$ cat config.mk
export PLATFORM = ihp-sg13g2
export DESIGN_NAME = mux_2_1_rr_arbiter_flat
export DESIGN_NICKNAME = d
export VERILOG_FILES = /design/src/rtl/mux_2_1_rr_arbiter_if.sv /design/src/rtl/mux_2_1_rr_arbiter.sv /design/src/flat_wrapper.sv
export SDC_FILE = /design/constraint.sdc
export NUM_CORES = 1
export LEC_CHECK = 0
export BUFFER_PORTS_ARGS = -buffer_cell sg13g2_buf_2
export CAP_MARGIN = 20
export CORE_AREA = 18 18 81 84
export CTS_CLUSTER_SIZE = 8
export DETAILED_ROUTE_END_ITERATION = 7
export DIE_AREA = 0 0 99 102
export PLACE_DENSITY = 0.44
export SLEW_MARGIN = 10
export SYNTH_ARGS = -nofsm -noshare
export SYNTH_HDL_FRONTEND = slang
export SYNTH_SLANG_ARGS = --single-unit
$ cat constraint.sdc
create_clock -name clk -period 1 [get_ports clk]
set_input_delay 0.05 -clock clk [delete_from_list [all_inputs] [get_ports clk]]
set_output_delay 0.05 -clock clk [all_outputs]
set_load 0.05 [all_outputs]
$ cat src/rtl/mux_2_1_rr_arbiter_if.sv
// ----------------------------------------------------------------------------
// mux_2_1_rr_arbiter_if
//   One valid/ready packet channel. It carries the beat payload plus the
//   end-of-packet marker. The arbiter uses one instance per requester and one
//   for its output channel.
//
//   valid  : beat valid            (master -> slave)
//   data   : beat payload, DW bits (master -> slave)
//   last   : final beat of packet  (master -> slave)
//   ready  : beat accepted         (slave  -> master)
//   A beat transfers on a rising clock edge where valid & ready are both 1.
// ----------------------------------------------------------------------------
interface mux_2_1_rr_arbiter_if #(
    parameter int DW = 8
);
    logic          valid;
    logic [DW-1:0] data;
    logic          last;
    logic          ready;

    modport master (
        output valid,
        output data,
        output last,
        input  ready
    );

    modport slave (
        input  valid,
        input  data,
        input  last,
        output ready
    );
endinterface

$ cat src/rtl/mux_2_1_rr_arbiter.sv
// ----------------------------------------------------------------------------
// mux_2_1_rr_arbiter
//   Round-robin, packet-locked arbiter in front of a shared 2:1 data path.
//   Only one requester owns the output at a time. Ownership lasts from the
//   first beat of a packet until its last beat transfers, so packets from the
//   two requesters never interleave. Between two packets there is always one
//   IDLE cycle.
//
//   Ports
//     clk    : rising-edge clock
//     rst_n  : asynchronous active-low reset
//     req0   : requester 0 channel (slave side: valid/data/last in, ready out)
//     req1   : requester 1 channel (slave side)
//     out    : output channel (master side: valid/data/last out, ready in)
//     sel    : registered mux select, 0 = requester 0, 1 = requester 1
//     grant  : registered one-hot owner, 2'b00 while idle
// ----------------------------------------------------------------------------
module mux_2_1_rr_arbiter #(
    parameter int DW = 8
) (
    input  logic                        clk,
    input  logic                        rst_n,
    mux_2_1_rr_arbiter_if.slave         req0,
    mux_2_1_rr_arbiter_if.slave         req1,
    mux_2_1_rr_arbiter_if.master        out,
    output logic                        sel,
    output logic [1:0]                  grant
);

    typedef enum logic [1:0] {
        IDLE = 2'd0,
        OWN0 = 2'd1,
        OWN1 = 2'd2
    } state_t;

    state_t        state;
    // Requester that most recently completed a packet. It loses a tie.
    logic          last_served;
    logic [DW-1:0] mux_data;

    // ------------------------------------------------------------------------
    // Ownership FSM. sel and grant are registered together with the state, so
    // they decode from the state alone and never glitch with the inputs.
    // ------------------------------------------------------------------------
    always_ff @(posedge clk or negedge rst_n) begin
        if (!rst_n) begin
            // NOTE: all sequential state uses non-blocking assignments, so
            // every register samples pre-edge values no matter how the
            // statements in this block are ordered.
            state       <= IDLE;
            last_served <= 1'b1;
            sel         <= 1'b0;
            grant       <= 2'b00;
        end else begin
            unique case (state)
                IDLE: begin
                    // req0 wins when it is alone, or on a tie after req1 was
                    // served last.
                    if (req0.valid && (!req1.valid || last_served)) begin
                        state <= OWN0;
                        sel   <= 1'b0;
                        grant <= 2'b01;
                    end else if (req1.valid) begin
                        state <= OWN1;
                        sel   <= 1'b1;
                        grant <= 2'b10;
                    end
                end
                OWN0: begin
                    // Release only when the last beat actually transfers. A
                    // gap in valid mid-packet keeps the lock.
                    if (req0.valid && out.ready && req0.last) begin
                        state       <= IDLE;
                        last_served <= 1'b0;
                        sel         <= 1'b0;
                        grant       <= 2'b00;
                    end
                end
                OWN1: begin
                    if (req1.valid && out.ready && req1.last) begin
                        state       <= IDLE;
                        last_served <= 1'b1;
                        sel         <= 1'b0;
                        grant       <= 2'b00;
                    end
                end
                default: begin
                    state <= IDLE;
                    sel   <= 1'b0;
                    grant <= 2'b00;
                end
            endcase
        end
    end

    // ------------------------------------------------------------------------
    // Data path and handshake. out.valid depends only on the state and the
    // owner's valid, never on out.ready. out.ready passes straight through to
    // the owner's ready.
    // ------------------------------------------------------------------------
    assign mux_data = sel ? req1.data : req0.data;
    assign out.data = mux_data;

    always_comb begin
        // NOTE: every output of this block gets a default before the case, so
        // no state leaves a signal unassigned and no latch is inferred.
        out.valid  = 1'b0;
        out.last   = 1'b0;
        req0.ready = 1'b0;
        req1.ready = 1'b0;
        unique case (state)
            OWN0: begin
                out.valid  = req0.valid;
                out.last   = req0.last;
                req0.ready = out.ready;
            end
            OWN1: begin
                out.valid  = req1.valid;
                out.last   = req1.last;
                req1.ready = out.ready;
            end
            default: ;
        endcase
    end

endmodule

$ cat src/flat_wrapper.sv
// flat-port wrapper written by rule: the top's interface ports become plain ports
module mux_2_1_rr_arbiter_flat 
#(
    parameter int DW = 8
)
  (clk, rst_n, sel, grant, req0_valid, req0_data, req0_last, req0_ready, req1_valid, req1_data, req1_last, req1_ready, out_valid, out_data, out_last, out_ready);
  mux_2_1_rr_arbiter_if #(.DW(DW)) req0_i ();
  mux_2_1_rr_arbiter_if #(.DW(DW)) req1_i ();
  mux_2_1_rr_arbiter_if #(.DW(DW)) out_i ();
  input  logic clk;
  input  logic rst_n;
  output logic sel;
  output logic [1:0] grant;
  input wire logic [$bits(req0_i.valid)-1:0] req0_valid;
  input wire logic [$bits(req0_i.data)-1:0] req0_data;
  input wire logic [$bits(req0_i.last)-1:0] req0_last;
  output wire logic [$bits(req0_i.ready)-1:0] req0_ready;
  input wire logic [$bits(req1_i.valid)-1:0] req1_valid;
  input wire logic [$bits(req1_i.data)-1:0] req1_data;
  input wire logic [$bits(req1_i.last)-1:0] req1_last;
  output wire logic [$bits(req1_i.ready)-1:0] req1_ready;
  output wire logic [$bits(out_i.valid)-1:0] out_valid;
  output wire logic [$bits(out_i.data)-1:0] out_data;
  output wire logic [$bits(out_i.last)-1:0] out_last;
  input wire logic [$bits(out_i.ready)-1:0] out_ready;
  assign req0_i.valid = req0_valid;
  assign req0_i.data = req0_data;
  assign req0_i.last = req0_last;
  assign req0_ready = req0_i.ready;
  assign req1_i.valid = req1_valid;
  assign req1_i.data = req1_data;
  assign req1_i.last = req1_last;
  assign req1_ready = req1_i.ready;
  assign out_valid = out_i.valid;
  assign out_data = out_i.data;
  assign out_last = out_i.last;
  assign out_i.ready = out_ready;
  mux_2_1_rr_arbiter #(.DW(DW)) u_core (.clk(clk), .rst_n(rst_n), .req0(req0_i), .req1(req1_i), .out(out_i), .sel(sel), .grant(grant));
endmodule
$ cat ihp-sg13g2_excerpts/config.mk
# Some lines of ihp-sg13g2/config.mk
# The design's config.mk overrides what is set with ?=.
export DONT_USE_CELLS += \
sg13g2_lgcp_1 \
sg13g2_sighold \
sg13g2_slgcp_1 \
sg13g2_dfrbp_2
export MIN_ROUTING_LAYER    ?= Metal2
export MAX_ROUTING_LAYER    ?= Metal5
$ cat ihp-sg13g2_excerpts/tech.lef
# Some lines of ihp-sg13g2/lef/sg13g2_tech.lef
LAYER Metal2
  TYPE ROUTING ;
  DIRECTION VERTICAL ;
  PITCH 0.48 ;
  WIDTH 0.20 ;
END Metal2
LAYER Metal3
  TYPE ROUTING ;
  DIRECTION HORIZONTAL ;
  PITCH 0.42 ;
  WIDTH 0.20 ;
END Metal3
LAYER Metal4
  TYPE ROUTING ;
  DIRECTION VERTICAL ;
  PITCH 0.48 ;
  WIDTH 0.20 ;
END Metal4
LAYER Metal5
  TYPE ROUTING ;
  DIRECTION HORIZONTAL ;
  PITCH 0.42 ;
  WIDTH 0.20 ;
END Metal5
# Some lines of ihp-sg13g2/lef/sg13g2_stdcell.lef
SITE CoreSite
  CLASS CORE ;
  SIZE 0.48 BY 3.78 ;
END CoreSite
$ cat ihp-sg13g2_excerpts/setRC.tcl
# Some lines of ihp-sg13g2/setRC.tcl
# kohm/um and pF/um, for estimates until the routed wires are extracted.
set_layer_rc -layer Metal2 -resistance 2.53519E-03 -capacitance 1.69121E-04
set_layer_rc -layer Metal3 -resistance 1.54329E-03 -capacitance 1.82832E-04
set_layer_rc -layer Metal4 -resistance 6.31424E-04 -capacitance 1.66454E-04
set_layer_rc -layer Metal5 -resistance 6.84051E-04 -capacitance 8.57431E-05
set_wire_rc -signal -resistance 2.07259E-03 -capacitance 1.73072E-04
set_wire_rc -clock -resistance 2.48603E-03 -capacitance 1.44812E-04
$ cat ihp-sg13g2_excerpts/cells.lib
/* Excerpt of the cell library that the flow read, with its values unchanged. It holds, for a
   selection of cell families, the type with the most total area after synthesis of run 1. It also
   covers part of the worst setup path after synthesis of run 1. Some of that path's arcs have their
   delay table, with only the index points near the path's slews and loads. Where several tables fit
   an arc's edges, the slowest sets its delay; tables that set no delay on this path are left out.
   The other tables are samples, cut to their first index points. Everything else is left out. */
/* ihp-sg13g2/lib/sg13g2_stdcell_typ_1p20V_25C.lib */
library (sg13g2_stdcell_typ_1p20V_25C) {
  delay_model : table_lookup;
  capacitive_load_unit (1,pf);
  leakage_power_unit : "1pW";
  time_unit : "1ns";
  voltage_unit : "1V";
  nom_temperature : 25;
  nom_voltage : 1.2;
  operating_conditions (sg13g2_stdcell_typ_1p20V_25C) {
    process : 1;
    temperature : 25;
    voltage : 1.2;
  }
  lu_table_template (TIMING_DELAY_7x7ds1) {
    variable_1 : input_net_transition;
    variable_2 : total_output_net_capacitance;
  }
  power_lut_template (passive_POWER_7x1ds1) {
    variable_1 : input_transition_time;
  }
  cell (sg13g2_a22oi_1) {
    area : 10.8486;
    cell_leakage_power : 138.865;
    pin (Y) {
      direction : "output";
      function : "!((A1*A2)+(B1*B2))";
      timing () {
        related_pin : "A2";
        timing_sense : negative_unate;
        timing_type : combinational;
        when : "(A1 * B1)";
        cell_fall (TIMING_DELAY_7x7ds1) {
          index_1 ("0.0966, 0.174");
          index_2 ("0.001, 0.0234");
          values ( \
            "0.0785711, 0.180684", \
            "0.0991092, 0.213344" \
          );
        }
      }
    }
    pin (A1) {
      direction : "input";
      capacitance : 0.00310361;
    }
    pin (A2) {
      direction : "input";
      capacitance : 0.00309569;
    }
    pin (B1) {
      direction : "input";
      capacitance : 0.00303787;
    }
    pin (B2) {
      direction : "input";
      capacitance : 0.00301539;
    }
  }
  cell (sg13g2_dfrbpq_1) {
    area : 48.9888;
    cell_leakage_power : 510.516;
    pin (Q) {
      direction : "output";
      function : "IQ";
      timing () {
        related_pin : "CLK";
        timing_sense : non_unate;
        timing_type : rising_edge;
        cell_rise (TIMING_DELAY_7x7ds1) {
          index_1 ("0.0186, 0.0966");
          index_2 ("0.039, 0.0648, 0.108");
          values ( \
            "0.264872, 0.336742, 0.456284", \
            "0.303134, 0.374646, 0.494267" \
          );
        }
      }
    }
    pin (CLK) {
      direction : "input";
      capacitance : 0.00276968;
      internal_power () {
        rise_power (passive_POWER_7x1ds1) {
          index_1 ("0.0186, 0.0966");
          values ( \
            "0.0110468, 0.0106605" \
          );
        }
      }
    }
    pin (D) {
      direction : "input";
      capacitance : 0.00141962;
    }
    pin (RESET_B) {
      direction : "input";
      capacitance : 0.00508666;
    }
    ff (IQ,IQN) {
      clear : "RESET_B'";
      clocked_on : "CLK";
      next_state : "D";
    }
  }
  cell (sg13g2_inv_1) {
    area : 5.4432;
    pin (Y) {
      direction : "output";
      function : "!(A)";
      timing () {
        related_pin : "A";
        timing_sense : negative_unate;
        timing_type : combinational;
        cell_rise (TIMING_DELAY_7x7ds1) {
          index_1 ("0.0186, 0.0966");
          index_2 ("0.039, 0.0648, 0.108");
          values ( \
            "0.128137, 0.199515, 0.318905", \
            "0.172342, 0.243951, 0.363448" \
          );
        }
      }
    }
    pin (A) {
      direction : "input";
      capacitance : 0.00286745;
    }
  }
  cell (sg13g2_mux2_1) {
    area : 18.144;
    cell_leakage_power : 246.339;
    pin (X) {
      direction : "output";
      function : "(!S*A0)+(S*A1)";
    }
    pin (A0) {
      direction : "input";
      capacitance : 0.00278055;
    }
    pin (A1) {
      direction : "input";
      capacitance : 0.00288461;
    }
    pin (S) {
      direction : "input";
      capacitance : 0.00505031;
    }
  }
  cell (sg13g2_nor2b_1) {
    area : 9.072;
    pin (Y) {
      direction : "output";
      function : "!(A+!B_N)";
      timing () {
        related_pin : "B_N";
        timing_sense : positive_unate;
        timing_type : combinational;
        cell_rise (TIMING_DELAY_7x7ds1) {
          index_1 ("0.174, 0.3294");
          index_2 ("0.001, 0.0234, 0.039");
          values ( \
            "0.126989, 0.258726, 0.348764", \
            "0.15766, 0.290193, 0.380441" \
          );
        }
      }
    }
    pin (A) {
      direction : "input";
      capacitance : 0.00292348;
    }
    pin (B_N) {
      direction : "input";
      capacitance : 0.00226593;
    }
  }
}
# Cells and area after synthesis of run 1, for the excerpt's cell types
[synth_cells_by_type]
columns = ["lib_cell", "n", "area_um2"]
rows = [
  ["dfrbpq_1", 3, 147.0],
  ["mux2_1", 8, 145.2],
  ["a22oi_1", 3, 32.5],
  ["nor2b_1", 2, 18.1],
  ["inv_1", 3, 16.3],
  ["types not in the excerpt (10)", 16, 161.5],
  ["all cells", 35, 520.6],
]

# Cell delays on the worst setup path before layout of run 1
# No wires, ideal clock.
[synth_path_start]
kind = "register to output"
launch_clock_arrival_ns = 0.0000
[synth_path_arcs]
columns = ["lib_cell", "arc", "edge_in_out", "input_transition_ns", "fanout", "load_cap_pF", "cell_delay_ns", "out_arrival_ns"]
rows = [
  ["dfrbpq_1", "CLK -> Q", "rise -> rise", 0.0000, 7, 0.0736, 0.3522, 0.3522],
  ["nor2b_1", "B_N -> Y", "rise -> rise", 0.3045, 3, 0.0089, 0.1994, 0.5515],
  ["a22oi_1", "A2 -> Y", "rise -> fall", 0.1211, 1, 0.0028, 0.0937, 0.6452],
  ["inv_1", "A -> Y", "fall -> rise", 0.0553, 1, 0.0500, 0.1794, 0.8246],
]
[synth_capture]
arrival_time_ns = 0.8246
required_time_ns = 0.9500
setup_slack_ns = 0.1254

==> results.md, run 1 <==
| Group | Item | This run |
| --- | --- | --- |
| outcome | Outcome | completed |
| yosys | Nets in the synthesized netlist | 58 |
| yosys | Post-synthesis sequential area ratio | 28.2% |
| route | Total Wirelength | 1.97 mm |
| layout | Leading cell types in the layout, fill and taps excluded | sg13g2_buf_2, sg13g2_mux2_1, sg13g2_inv_1 |
| timing | Setup Total Neg Slack | 0 ps |
| global route | Via count of the first global-routing pass | 417 |
| placed design | Global placement routability congestion | 0.507 |
| timing | Final period util | 91.8% |
| clock network | Buffer cell driving the clock tree root | sg13g2_buf_2 |
| route | Number of DRC markers in iteration 0 | 25 |
| yosys | Distinct cells, synth | 15 |
| global route | Wire length of the first global-routing pass | 2.99 mm |
| die | Number of placement rows | 17 |
| setup path | Worst path arrival time | 870 ps |
| timing | Unrepaired setup endpoints after global routing | no |
| timing | Max Clk Rate | 1.09 GHz |
| global route | Antenna violations before repair | 0 |
| timing | Final hold slack | 96.5 ps |
| clock network | Clock tree from TritonCTS | done |
| clock network | Number of post-CTS setup repair buffers | 0 |
| placed design | Placed cell area | 840 um2 |
| placed design | Number of input and output port buffers inserted | 37 |
| power | Ratio of total power to cell area | 1190 mW/mm2 |
| layout | Final design instance area without fill | 873 um2 |
| layout | Post-route insts no fill | 76 |
| die | Tapcells | 0 |
| clock network | H-tree lvl count | 1 |
| placed design | Post-DP HPWL | 1.67 mm |
| yosys | Number of synthesized register bits | 3 |
| global route | Largest net degree at the start of global routing | 9 |
| min path | Class of the most critical hold timing path | input port to async pin |
| route | Via count | 378 |
| die | Starting Density | 13.0% |
| flow run | Reported max-cap violation count | 0 |
| timing | Period minus WS final | 918 ps |
| die | DIE AREA | 0.0101 mm2 |
| timing | Number of max-slew violations in the final report | 0 |
| layout | Antenna diodes | 0 |
| global route | GRT Resource Usage Total | 2.89% |
| clock network | CTS clk-pin slew, worst paths | 30 ps |
| clock network | Clk Latency, worst-skew pair | 140 ps |
| die | Top-level I/O count | 38 |
| timing | Pins over their fanout limit | 0 |
| power | Peak supply drop | 4.51 mV |
| yosys | Synth Warn # | 1 |
| timing | Endpoints failing hold | 0 |
| die | Core Area | 0.00401 mm2 |
| setup path | Critical Path RT | 950 ps |
| global route | Remaining global-route overflow | 0 |
| layout | Syn-to-layout area delta | 67.6% |
| timing | Final-report setup violation count | 0 |
| clock network | Count of cells resized by post-cts repair | 0 |
| clock network | CTS sink count | 3 |
| setup path | CP startpoint kind | register |
| route | DRC violation count after routing | 0 |
| route | Detailed-route vias per instance | 4.97 |
| yosys | Post-synthesis instance area | 521 um2 |
| setup path | Critical path start-end classification | register to primary output |
| route | Drt pass-1 iters | 4 |
| timing | Remaining max-slew budget at the tightest pin | 93.2% |
| power | Overall power of the completed layout | 1040 uW |
| yosys | Synthesized netlist cell count | 35 |
| setup path | Element type at the critical path end | primary output |
| clock network | Maximum buffer depth of the clock tree | 2 |
| layout | Share of layout cells above drive strength 1 | 52.6% |
| power | Leakage | 0.196 uW |
| layout | Final-stage net count | 100 |
| setup path | Largest fanout on the critical path | 8 |
| die | Die Span Y | 102 um |
| placed design | Cells after DPL | 72 |
| yosys | Per-instance average area after synthesis | 14.9 um2 |
| layout | Leading cell type in the layout, fill and taps excluded | sg13g2_buf_2 |
| timing | Least-Margin Pin Slew | 169 ps |
| die | Horizontal die dimension | 99 um |
| clock network | Number of hold-repair buffers added at the cts stage | 0 |
| route | Number of routed nets with antenna violations | 0 |
| timing | Clk_skew | 2.11 ps |
| clock network | Total CTS buffers | 3 |
| route | Average wire length per cell after detail routing | 25.9 um |
-- state kept, by name (all words and copies together) (netlist names) --
name	count
u_core.last_served	1
u_core.sel	1
u_core.grant	1
-- critical path, cell delays in order, from the launching register on --
cell	delay (ps)
sg13g2_dfrbpq_1	200
sg13g2_buf_1	180
sg13g2_mux2_1	200
sg13g2_buf_2	140
-- stage by stage --
step | util, % | worst slack (ps)
global route | 21.8 | 2.00
global placement | 21.0 | 239
finish | 21.8 | 82.0
floorplan | - | 125
CTS | 21.8 | 73.4
detailed placement | 21.0 | 229
-- routing by layer --
| metal | vias to the layer above | routed length [um] | GRT usage (%) |
|---|---|---|---|
| Metal5 | - | 0 | 0 |
| Metal3 | 0 | 853 | 4.38 |
| Metal4 | 0 | 0 | 0 |
| Metal1 | 208 | - | - |
| Metal2 | 170 | 1110 | 7.48 |
-- Yosys cell counts, drive strengths merged --
cell type  instances  area share (%)
a21oi              2             3.5
nand4              1             2.1
o21ai              1             1.7
inv                3             3.1
nand3              2             3.5
and2               2             3.5
buf                2             5.9
mux2               8              28
nand2b             1             1.7
nand3b             2             4.9
nor2b              2             3.5
nand2              3             4.2
dfrbpq             3              28
a22oi              3             6.3
-- area by class of cell --
| type | instances | area [um2] |
|---|---|---|
| inverters | 3 | 16.3 |
| repair buffers | 39 | 350 |
| clock buffers | 3 | 27.2 |
| fillers | 312 | 3140 |
| clock inverters | 1 | 5.44 |
| multi-input cells | 27 | 327 |
| flip-flops and latches | 3 | 147 |
-- kinds of logic (layout without fill, tap and decap cells) --
family                 after synthesis  count (layout)  synth area share (%)
buffers and inverters                5              46                  9.06
flip-flops                           3               3                  28.2
AO/OA/AOI/OAI                        6               6                  11.5
AND/OR/NAND/NOR                     13              13                  23.4
multiplexers                         8               8                  27.9
-- power breakdown --
group | internal, uW | total (uW) | switching [uW]
clock | 61.5 | 102 | 40.4
combinational | 241 | 669 | 428
sequential | 227 | 264 | 37.4
total | 529 | 1040 | 506
-- worst paths after layout --
path | start | endpoint | slack (ps) | cells past startpoint
max | u_core.sel | out_data[6] | 80 | 3
min | rst_n | u_core.last_served | 100 | 1
max reg2reg | u_core.sel | u_core.sel | 320 | 3
min reg2reg | u_core.last_served | u_core.last_served | 330 | 2
max in group asynchronous | rst_n | u_core.grant[0] | 880 | 1
min in group clk | req0_last | u_core.last_served | 120 | 3
Power figures use the tool's default switching activity.
==> inputs of run 2 (changes only) <==
--- a/config.mk
+++ b/config.mk
@@ -5,14 +5,15 @@
 export SDC_FILE = /design/constraint.sdc
 export NUM_CORES = 1
 export LEC_CHECK = 0
+export ABC_AREA = 1
 export BUFFER_PORTS_ARGS = -buffer_cell sg13g2_buf_2
 export CAP_MARGIN = 20
 export CORE_AREA = 18 18 81 84
 export CTS_CLUSTER_SIZE = 8
 export DETAILED_ROUTE_END_ITERATION = 7
 export DIE_AREA = 0 0 99 102
-export PLACE_DENSITY = 0.44
-export SLEW_MARGIN = 10
+export GPL_TIMING_DRIVEN = 1
+export PLACE_DENSITY = 0.48
 export SYNTH_ARGS = -nofsm -noshare
 export SYNTH_HDL_FRONTEND = slang
 export SYNTH_SLANG_ARGS = --single-unit
==> run 2 against run 1 <==
Effect of this change:
- total power grew 30%
- global-route usage barely moved
- flip-flop and latch count unchanged
- critical endpoint is now out_valid
- highest routed layer is now Metal4
==> results.md, run 2 <==
| Group | Item | This run | Change |
| --- | --- | --- | --- |
| outcome | Outcome | completed |  |
| clock network | Buffer cell driving the clock tree root | sg13g2_buf_2 |  |
| setup path | Largest stage delay on the critical path | 230 ps | +30 ps |
| route | Drt pass-1 iters | 2 | -2 |
| setup path | CP startpoint kind | register |  |
| global route | Wire length of the first global-routing pass | 3.10 mm | +3.6% |
| power | Combinational Power Share | 69.5% | +4.9 points |
| timing | Least-Margin Pin Slew | 120 ps | -49.1 ps |
| min path | Class of the most critical hold timing path | input port to async pin |  |
| setup path | Critical path start-end classification | register to primary output |  |
| setup path | Critical Path RT | 950 ps | about the same |
| route | DRC violation count after routing | 0 | unchanged |
| yosys | Post-synthesis instance area | 653 um2 | +25% |
| power | Overall power of the completed layout | 1340 uW | +30% |
| placed design | Number of input and output port buffers inserted | 37 | unchanged |
| route | Total Wirelength | 2.02 mm | +2.8% |
| die | Tapcells | 0 | unchanged |
| route | Average wire length per cell after detail routing | 22.2 um | -14% |
| route | Via count | 429 | +13% |
| global route | GRT Resource Usage Total | 2.93% | +0.042 points |
| yosys | Cell taking the most area after synthesis | sg13g2_dfrbpq_1 |  |
| layout | Leading cell types in the layout, fill and taps excluded | sg13g2_buf_2, sg13g2_nand2_1, sg13g2_mux2_1 |  |
| timing | Unrepaired setup endpoints after global routing | no |  |
| setup path | Register-to-Register Path Depth | 8 | +5 |
| yosys | Dominant register cell in the synthesized netlist | sg13g2_dfrbpq_1 |  |
| die | DIE AREA | 0.0101 mm2 | unchanged |
| yosys | Yosys top cell area share | 22.5% | -5.7 points |
| setup path | Cell-by-cell trace of the critical path | inv_1, nor2_1, inv_1, o21ai_1, buf_2 |  |
| placed design | Worst setup timing slack at the placement stage | 79.4 ps | -149 ps |
| power | Sw power | 687 uW | +36% |
| clock network | CTS sink count | 3 | unchanged |
| clock network | Maximum buffer depth of the clock tree | 2 | unchanged |
| layout | Antenna diodes | 0 | unchanged |
| timing | Final period util | 90.3% | -1.5 points |
| yosys | Top-count cell post-synth | sg13g2_nand2_1 |  |
| setup path | CP delay by family, top | buffers and inverters |  |
| yosys | Nets in the synthesized netlist | 74 | +28% |
| setup path | Worst-case register-to-register setup slack | 200 ps | -120 ps |
| timing | Number of max-slew violations in the final report | 0 | unchanged |
| placed design | Post-DP HPWL | 1.81 mm | +8.3% |
| power | Peak supply drop | 20.5 mV | +360% |
| global route | Metal2 global-route usage | 5.92% | -1.6 points |
| power | Switching power as a share of total power | 51.1% | +2.3 points |
| clock network | Total CTS buffers | 3 | unchanged |
| yosys | Per-instance average area after synthesis | 12.8 um2 | -14% |
| global route | Remaining global-route overflow | 0 | unchanged |
| route | Detailed-route vias per instance | 4.71 | -5.2% |
| placed design | Global placement routability congestion | 0.572 | +13% |
| setup path | Number of buffers and inverters on the critical path | 3 | +1 |
| yosys | Post-synthesis sequential area ratio | 22.5% | -5.7 points |
| yosys | Number of synthesized register bits | 3 | unchanged |
| clock network | Clock tree from TritonCTS | done |  |
| yosys | Distinct cells, synth | 18 | +3 |
| setup path | Largest fanout on the critical path | 7 | -1 |
| setup path | Slowest CP cell | sg13g2_dfrbpq_2 |  |
| global route | Largest net degree at the start of global routing | 9 | unchanged |
| global route | Most crowded layer after global routing | Metal2 |  |
| clock network | Count of cells resized by post-cts repair | 1 | +1 |
| layout | Share of layout cells above drive strength 1 | 56.0% | +3.4 points |
| route | Number of routed nets with antenna violations | 0 | unchanged |
| global route | GR Util Metal3 | 5.76% | +1.4 points |
| die | Starting Density | 16.3% | +3.3 points |
| timing | Max Clk Rate | 1.11 GHz | +1.6% |
| timing | Worst path setup slack after routing | 96.7 ps | +14.7 ps |
| power | Part of the total power dissipated in the clock network | 7.5% | -2.4 points |
| clock network | Clk Latency, worst-skew pair | 140 ps | about the same |
| yosys | Synthesized netlist cell count | 51 | +46% |
| layout | Leading cell type in the layout, fill and taps excluded | sg13g2_buf_2 |  |
| clock network | Number of post-CTS setup repair buffers | 0 | unchanged |
| timing | Final hold slack | 97.4 ps | +0.963 ps |
| clock network | Number of hold-repair buffers added at the cts stage | 0 | unchanged |
| yosys | Cell types occupying the most area after synthesis | sg13g2_dfrbpq_1, sg13g2_mux2_1, sg13g2_nand2_1 |  |
| die | Number of placement rows | 17 | unchanged |
| setup path | End of the worst register-to-register path | u_core.last_served |  |
| layout | Final-stage net count | 115 | +15% |
| power | Part of the power in registers | 23.0% | -2.5 points |
| setup path | Element type at the critical path end | primary output |  |
| global route | Via count of the first global-routing pass | 499 | +20% |
| global route | Antenna violations before repair | 0 | unchanged |
| yosys | Commonest cells in the netlist | sg13g2_nand2_1, sg13g2_mux2_1, sg13g2_inv_1, sg13g2_dfrbpq_1, sg13g2_nor2_1 |  |
| die | Die Span Y | 102 um | unchanged |
| timing | Final-report setup violation count | 0 | unchanged |
| layout | Fin util | 24.9% | +3.1 points |
| layout | Top flop regs | u_core.grant: 1 flops, u_core.last_served: 1 flops, u_core.sel: 1 flops |  |
| setup path | FF-to-FF Start | u_core.sel |  |
| flow run | Reported max-cap violation count | 0 | unchanged |
| timing | Clk_skew | 2.72 ps | +0.612 ps |
| power | Ratio of total power to cell area | 1350 mW/mm2 | +13% |
| timing | Remaining max-slew budget at the tightest pin | 95.2% | +2.0 points |
| timing | Endpoints failing hold | 0 | unchanged |
| setup path | Crit path top cell by count | sg13g2_inv_1 |  |
| clock network | CTS clk-pin slew, worst paths | 30 ps | about the same |
| die | Core Area | 0.00401 mm2 | unchanged |
| route | Number of DRC markers in iteration 0 | 14 | -44% |
| power | Leakage | 0.190 uW | -2.8% |
| die | Horizontal die dimension | 99 um | unchanged |
| setup path | Worst path arrival time | 850 ps | -20 ps |
| clock network | H-tree lvl count | 1 | unchanged |
| power | Internal Power | 656 uW | +24% |
| layout | Syn-to-layout area delta | 52.8% |  |
| timing | Setup Total Neg Slack | 0 ps | unchanged |
| timing | Pins over their fanout limit | 0 | unchanged |
| die | Top-level I/O count | 38 | unchanged |
| timing | Period minus WS final | 903 ps | -14.7 ps |
| global route | Metal4 capacity usage during global routing | 0% | unchanged |
| yosys | Synth Warn # | 1 | unchanged |
[run 2: worst max-delay path by stage]
stage	startpoint	endpoint	cells past startpoint
global placement	u_core.sel	out_data[1]	3
global route	u_core.grant[0]	out_valid	5
finish	u_core.grant[0]	out_valid	5
detailed placement	u_core.sel	out_data[6]	3
CTS	u_core.sel	out_data[6]	3
floorplan	u_core.sel	u_core.last_served	5
[run 2: through the flow]
step	std cells	area, um2
after floorplan	51	666
after global placement	87	956
final	91	998
after CTS	91	991
after global routing	91	998
after detailed placement	87	956
[run 2: power by group through the flow]
stage          Sequential (uW)  Clock [uW]  Combinational [uW]
5_1_grt                    320         114                1020
2_1_floorplan              361           0                 715
4_1_cts                    306         103                 938
3_3_place_gp               305           0                 935
6_report                   309         101                 934
3_5_place_dp               309           0                 931
[run 2: final cells by class]
class                   instances  area [um2]
inverters                       7        39.9
flip-flops and latches          3         151
repair buffers                 38         350
clock inverters                 1        5.44
fillers                       298        3010
multi-input cells              39         425
clock buffers                   3        27.2
[run 2: logic make-up after synthesis]
family,share of synthesized area (%)
AND/OR/NAND/NOR,34.7
buffers and inverters,14.2
multiplexers,22.2
AO/OA/AOI/OAI,4.17
flip-flops,22.5
XOR/XNOR,2.22
[run 2: routing by layer]
| layer | part of all wire (%) | wire (um) |
|---|---|---|
| Metal5 | 0 | 0 |
| Metal4 | 0.25 | 5 |
| Metal3 | 59 | 1200 |
| Metal2 | 40 | 818 |
==> inputs of run 3 (changes only) <==
--- a/config.mk
+++ b/config.mk
@@ -6,13 +6,12 @@
 export NUM_CORES = 1
 export LEC_CHECK = 0
 export ABC_AREA = 1
-export BUFFER_PORTS_ARGS = -buffer_cell sg13g2_buf_2
+export BUFFER_PORTS_ARGS = -buffer_cell sg13g2_buf_4
 export CAP_MARGIN = 20
 export CORE_AREA = 18 18 81 84
 export CTS_CLUSTER_SIZE = 8
 export DETAILED_ROUTE_END_ITERATION = 7
 export DIE_AREA = 0 0 99 102
-export GPL_TIMING_DRIVEN = 1
 export PLACE_DENSITY = 0.48
 export SYNTH_ARGS = -nofsm -noshare
 export SYNTH_HDL_FRONTEND = slang
==> run 3 against run 2 <==
Effect of this change:
- sequential power rose by 1%
- routed wire length rose by 4.2%
- clock skew barely moved
- clock-buffer cell count did not move
- flip-flop and latch count did not move
- largest cell class is now buffers
==> results.md, run 3 (same netlist as run 2, synthesis figures left out) <==
| Group | Item | This run | Change |
| --- | --- | --- | --- |
| outcome | Outcome | completed |  |
| global route | Via count of the first global-routing pass | 481 | -3.6% |
| global route | GRT Resource Usage Total | 3.11% | +0.18 points |
| setup path | Element type at the critical path end | primary output |  |
| clock network | Number of hold-repair buffers added at the cts stage | 0 | unchanged |
| global route | Wire length of the first global-routing pass | 3.18 mm | +2.6% |
| clock network | CTS sink count | 3 | unchanged |
| timing | Period minus WS final | 868 ps | -35.4 ps |
| power | Part of the total power dissipated in the clock network | 7.0% | -0.5 points |
| clock network | Buffer cell driving the clock tree root | sg13g2_buf_2 |  |
| die | Tapcells | 0 | unchanged |
| die | Top-level I/O count | 38 | unchanged |
| placed design | Global placement routability congestion | 0.568 | -0.61% |
| layout | Antenna diodes | 0 | unchanged |
| timing | Endpoints failing hold | 0 | unchanged |
| power | Combinational Power Share | 71.6% | +2.1 points |
| die | Core Area | 0.00401 mm2 | unchanged |
| power | Internal Power | 760 uW | +16% |
| setup path | CP startpoint kind | register |  |
| setup path | Critical Path RT | 950 ps | about the same |
| power | Leakage | 0.184 uW | -3.1% |
| route | Total length of routed Metal3 wires | 1.19 mm | -1.0% |
| route | Routed Metal4 length | 0 um | -100% |
| layout | Top flop regs | u_core.grant: 1 flops, u_core.last_served: 1 flops, u_core.sel: 1 flops |  |
| die | Die Span Y | 102 um | unchanged |
| setup path | Slowest CP cell | sg13g2_dfrbpq_2 |  |
| power | Part of the power in registers | 21.4% | -1.6 points |
| route | Via count | 396 | -7.7% |
| layout | Final-stage net count | 115 | unchanged |
| global route | Largest net degree at the start of global routing | 9 | unchanged |
| timing | Pins over their fanout limit | 0 | unchanged |
| setup path | CP delay by family, top | flip-flops |  |
| global route | Antenna violations before repair | 0 | unchanged |
| route | Max Used Layer | Metal3 |  |
| timing | Clk_skew | 3.05 ps | +0.328 ps |
| setup path | FF-to-FF Start | u_core.sel |  |
| timing | Final-report setup violation count | 0 | unchanged |
| die | Number of placement rows | 17 | unchanged |
| die | Horizontal die dimension | 99 um | unchanged |
| min path | Class of the most critical hold timing path | input port to async pin |  |
| placed design | Post-DP HPWL | 1.93 mm | +6.5% |
| setup path | Critical path start-end classification | register to primary output |  |
| setup path | Worst path arrival time | 820 ps | -30 ps |
| setup path | Largest fanout on the critical path | 8 | +1 |
| route | Drt pass-1 iters | 3 | +1 |
| clock network | Total CTS buffers | 3 | unchanged |
| timing | Final period util | 86.8% | -3.5 points |
| route | DRC violation count after routing | 0 | unchanged |
| clock network | Number of post-CTS setup repair buffers | 0 | unchanged |
| layout | Fin util | 30.0% | +5.1 points |
| setup path | Largest stage delay on the critical path | 240 ps | about the same |
| power | Sw power | 701 uW | +2.0% |
| layout | Share of layout cells above drive strength 1 | 57.1% | +1.1 points |
| clock network | Clock tree from TritonCTS | done |  |
| timing | Worst path setup slack after routing | 132 ps | +35.4 ps |
| route | Number of routed nets with antenna violations | 0 | unchanged |
| power | Ratio of total power to cell area | 1210 mW/mm2 | -9.8% |
| flow run | Reported max-cap violation count | 0 | unchanged |
| route | Total Wirelength | 2.11 mm | +4.2% |
| route | Detailed-route vias per instance | 4.35 | -7.7% |
| setup path | Cell-by-cell trace of the critical path | inv_2, nor2_1, nand2_1, o21ai_1, buf_4 |  |
| placed design | Worst setup timing slack at the placement stage | 97.4 ps | +18.0 ps |
| global route | Remaining global-route overflow | 0 | unchanged |
| route | Number of DRC markers in iteration 0 | 44 | +30 |
| layout | Leading cell type in the layout, fill and taps excluded | sg13g2_buf_4 |  |
| layout | Syn-to-layout area delta | 84.2% |  |
| clock network | Clk Latency, worst-skew pair | 140 ps | about the same |
| die | Starting Density | 16.3% | unchanged |
| route | Average wire length per cell after detail routing | 23.2 um | +4.2% |
| clock network | H-tree lvl count | 1 | unchanged |
| power | Switching power as a share of total power | 48.0% | -3.2 points |
| setup path | Launch point of the critical path | u_core.sel |  |
| clock network | CTS clk-pin slew, worst paths | 30 ps | about the same |
| setup path | Number of buffers and inverters on the critical path | 2 | -1 |
| power | Overall power of the completed layout | 1460 uW | +8.8% |
| layout | Leading cell types in the layout, fill and taps excluded | sg13g2_buf_4, sg13g2_nand2_1, sg13g2_mux2_1 |  |
| timing | Number of max-slew violations in the final report | 0 | unchanged |
| placed design | Number of input and output port buffers inserted | 37 | unchanged |
| route | Metal2 layer wirelength in the final routing | 919 um | +12% |
| die | DIE AREA | 0.0101 mm2 | unchanged |
| timing | Least-Margin Pin Slew | 110 ps | -10.2 ps |
| timing | Remaining max-slew budget at the tightest pin | 95.6% | +0.41 points |
| timing | Max Clk Rate | 1.15 GHz | +4.1% |
| timing | Unrepaired setup endpoints after global routing | no |  |
| power | Peak supply drop | 8.69 mV | -58% |
| clock network | Maximum buffer depth of the clock tree | 2 | unchanged |
-- run 3: final cells by class --
| cell class | count | area (um2) |
|---|---|---|
| clock buffers | 3 | 27.2 |
| fillers | 276 | 2810 |
| inverters | 7 | 39.9 |
| repair buffers | 38 | 552 |
| multi-input cells | 39 | 428 |
| flip-flops and latches | 3 | 151 |
| clock inverters | 1 | 5.44 |
-- run 3: power by group through the flow --
stage                     logic [uW]  clock network, uW  registers, uW
after floorplan                  715                  0            361
after global placement          1050                  0            308
after detailed placement        1050                  0            309
after CTS                       1050                104            308
after global routing            1130                113            326
final                           1050                102            313
-- run 3: final timing paths --
kind                                 endpoint  slack [ps]  cells after the start
setup / recovery                     out_last         130                      5
hold / removal                u_core.grant[0]          90                      1
setup reg to reg           u_core.last_served         180                      8
hold reg to reg            u_core.last_served         290                      2
max in group asynchronous  u_core.last_served         890                      1
min in group clk                   u_core.sel         110                      3
-- run 3: metrics by stage --
step | setup TNS (ps) | hold slack (ps) | area [um2] | instances
4_1_cts | 0 | 91.3 | 1190 | 91
2_1_floorplan | -12.7 | 147 | 666 | 51
3_3_place_gp | 0 | 237 | 1160 | 87
5_1_grt | 0 | 80.1 | 1200 | 91
3_5_place_dp | 0 | 235 | 1160 | 87
6_report | 0 | 91.1 | 1200 | 91
-- run 3: metal layers --
metal   vias up  GRT usage, %
Metal1      240             -
Metal2      156          6.82
Metal3        0          5.69
Metal4        0             0
Metal5        -             0
-- run 3: repair_timing --
item | CTS | global route
resized for setup | 1 | 3
pin swaps | 0 | 0
endpoints found under the setup margin | 8 | 11
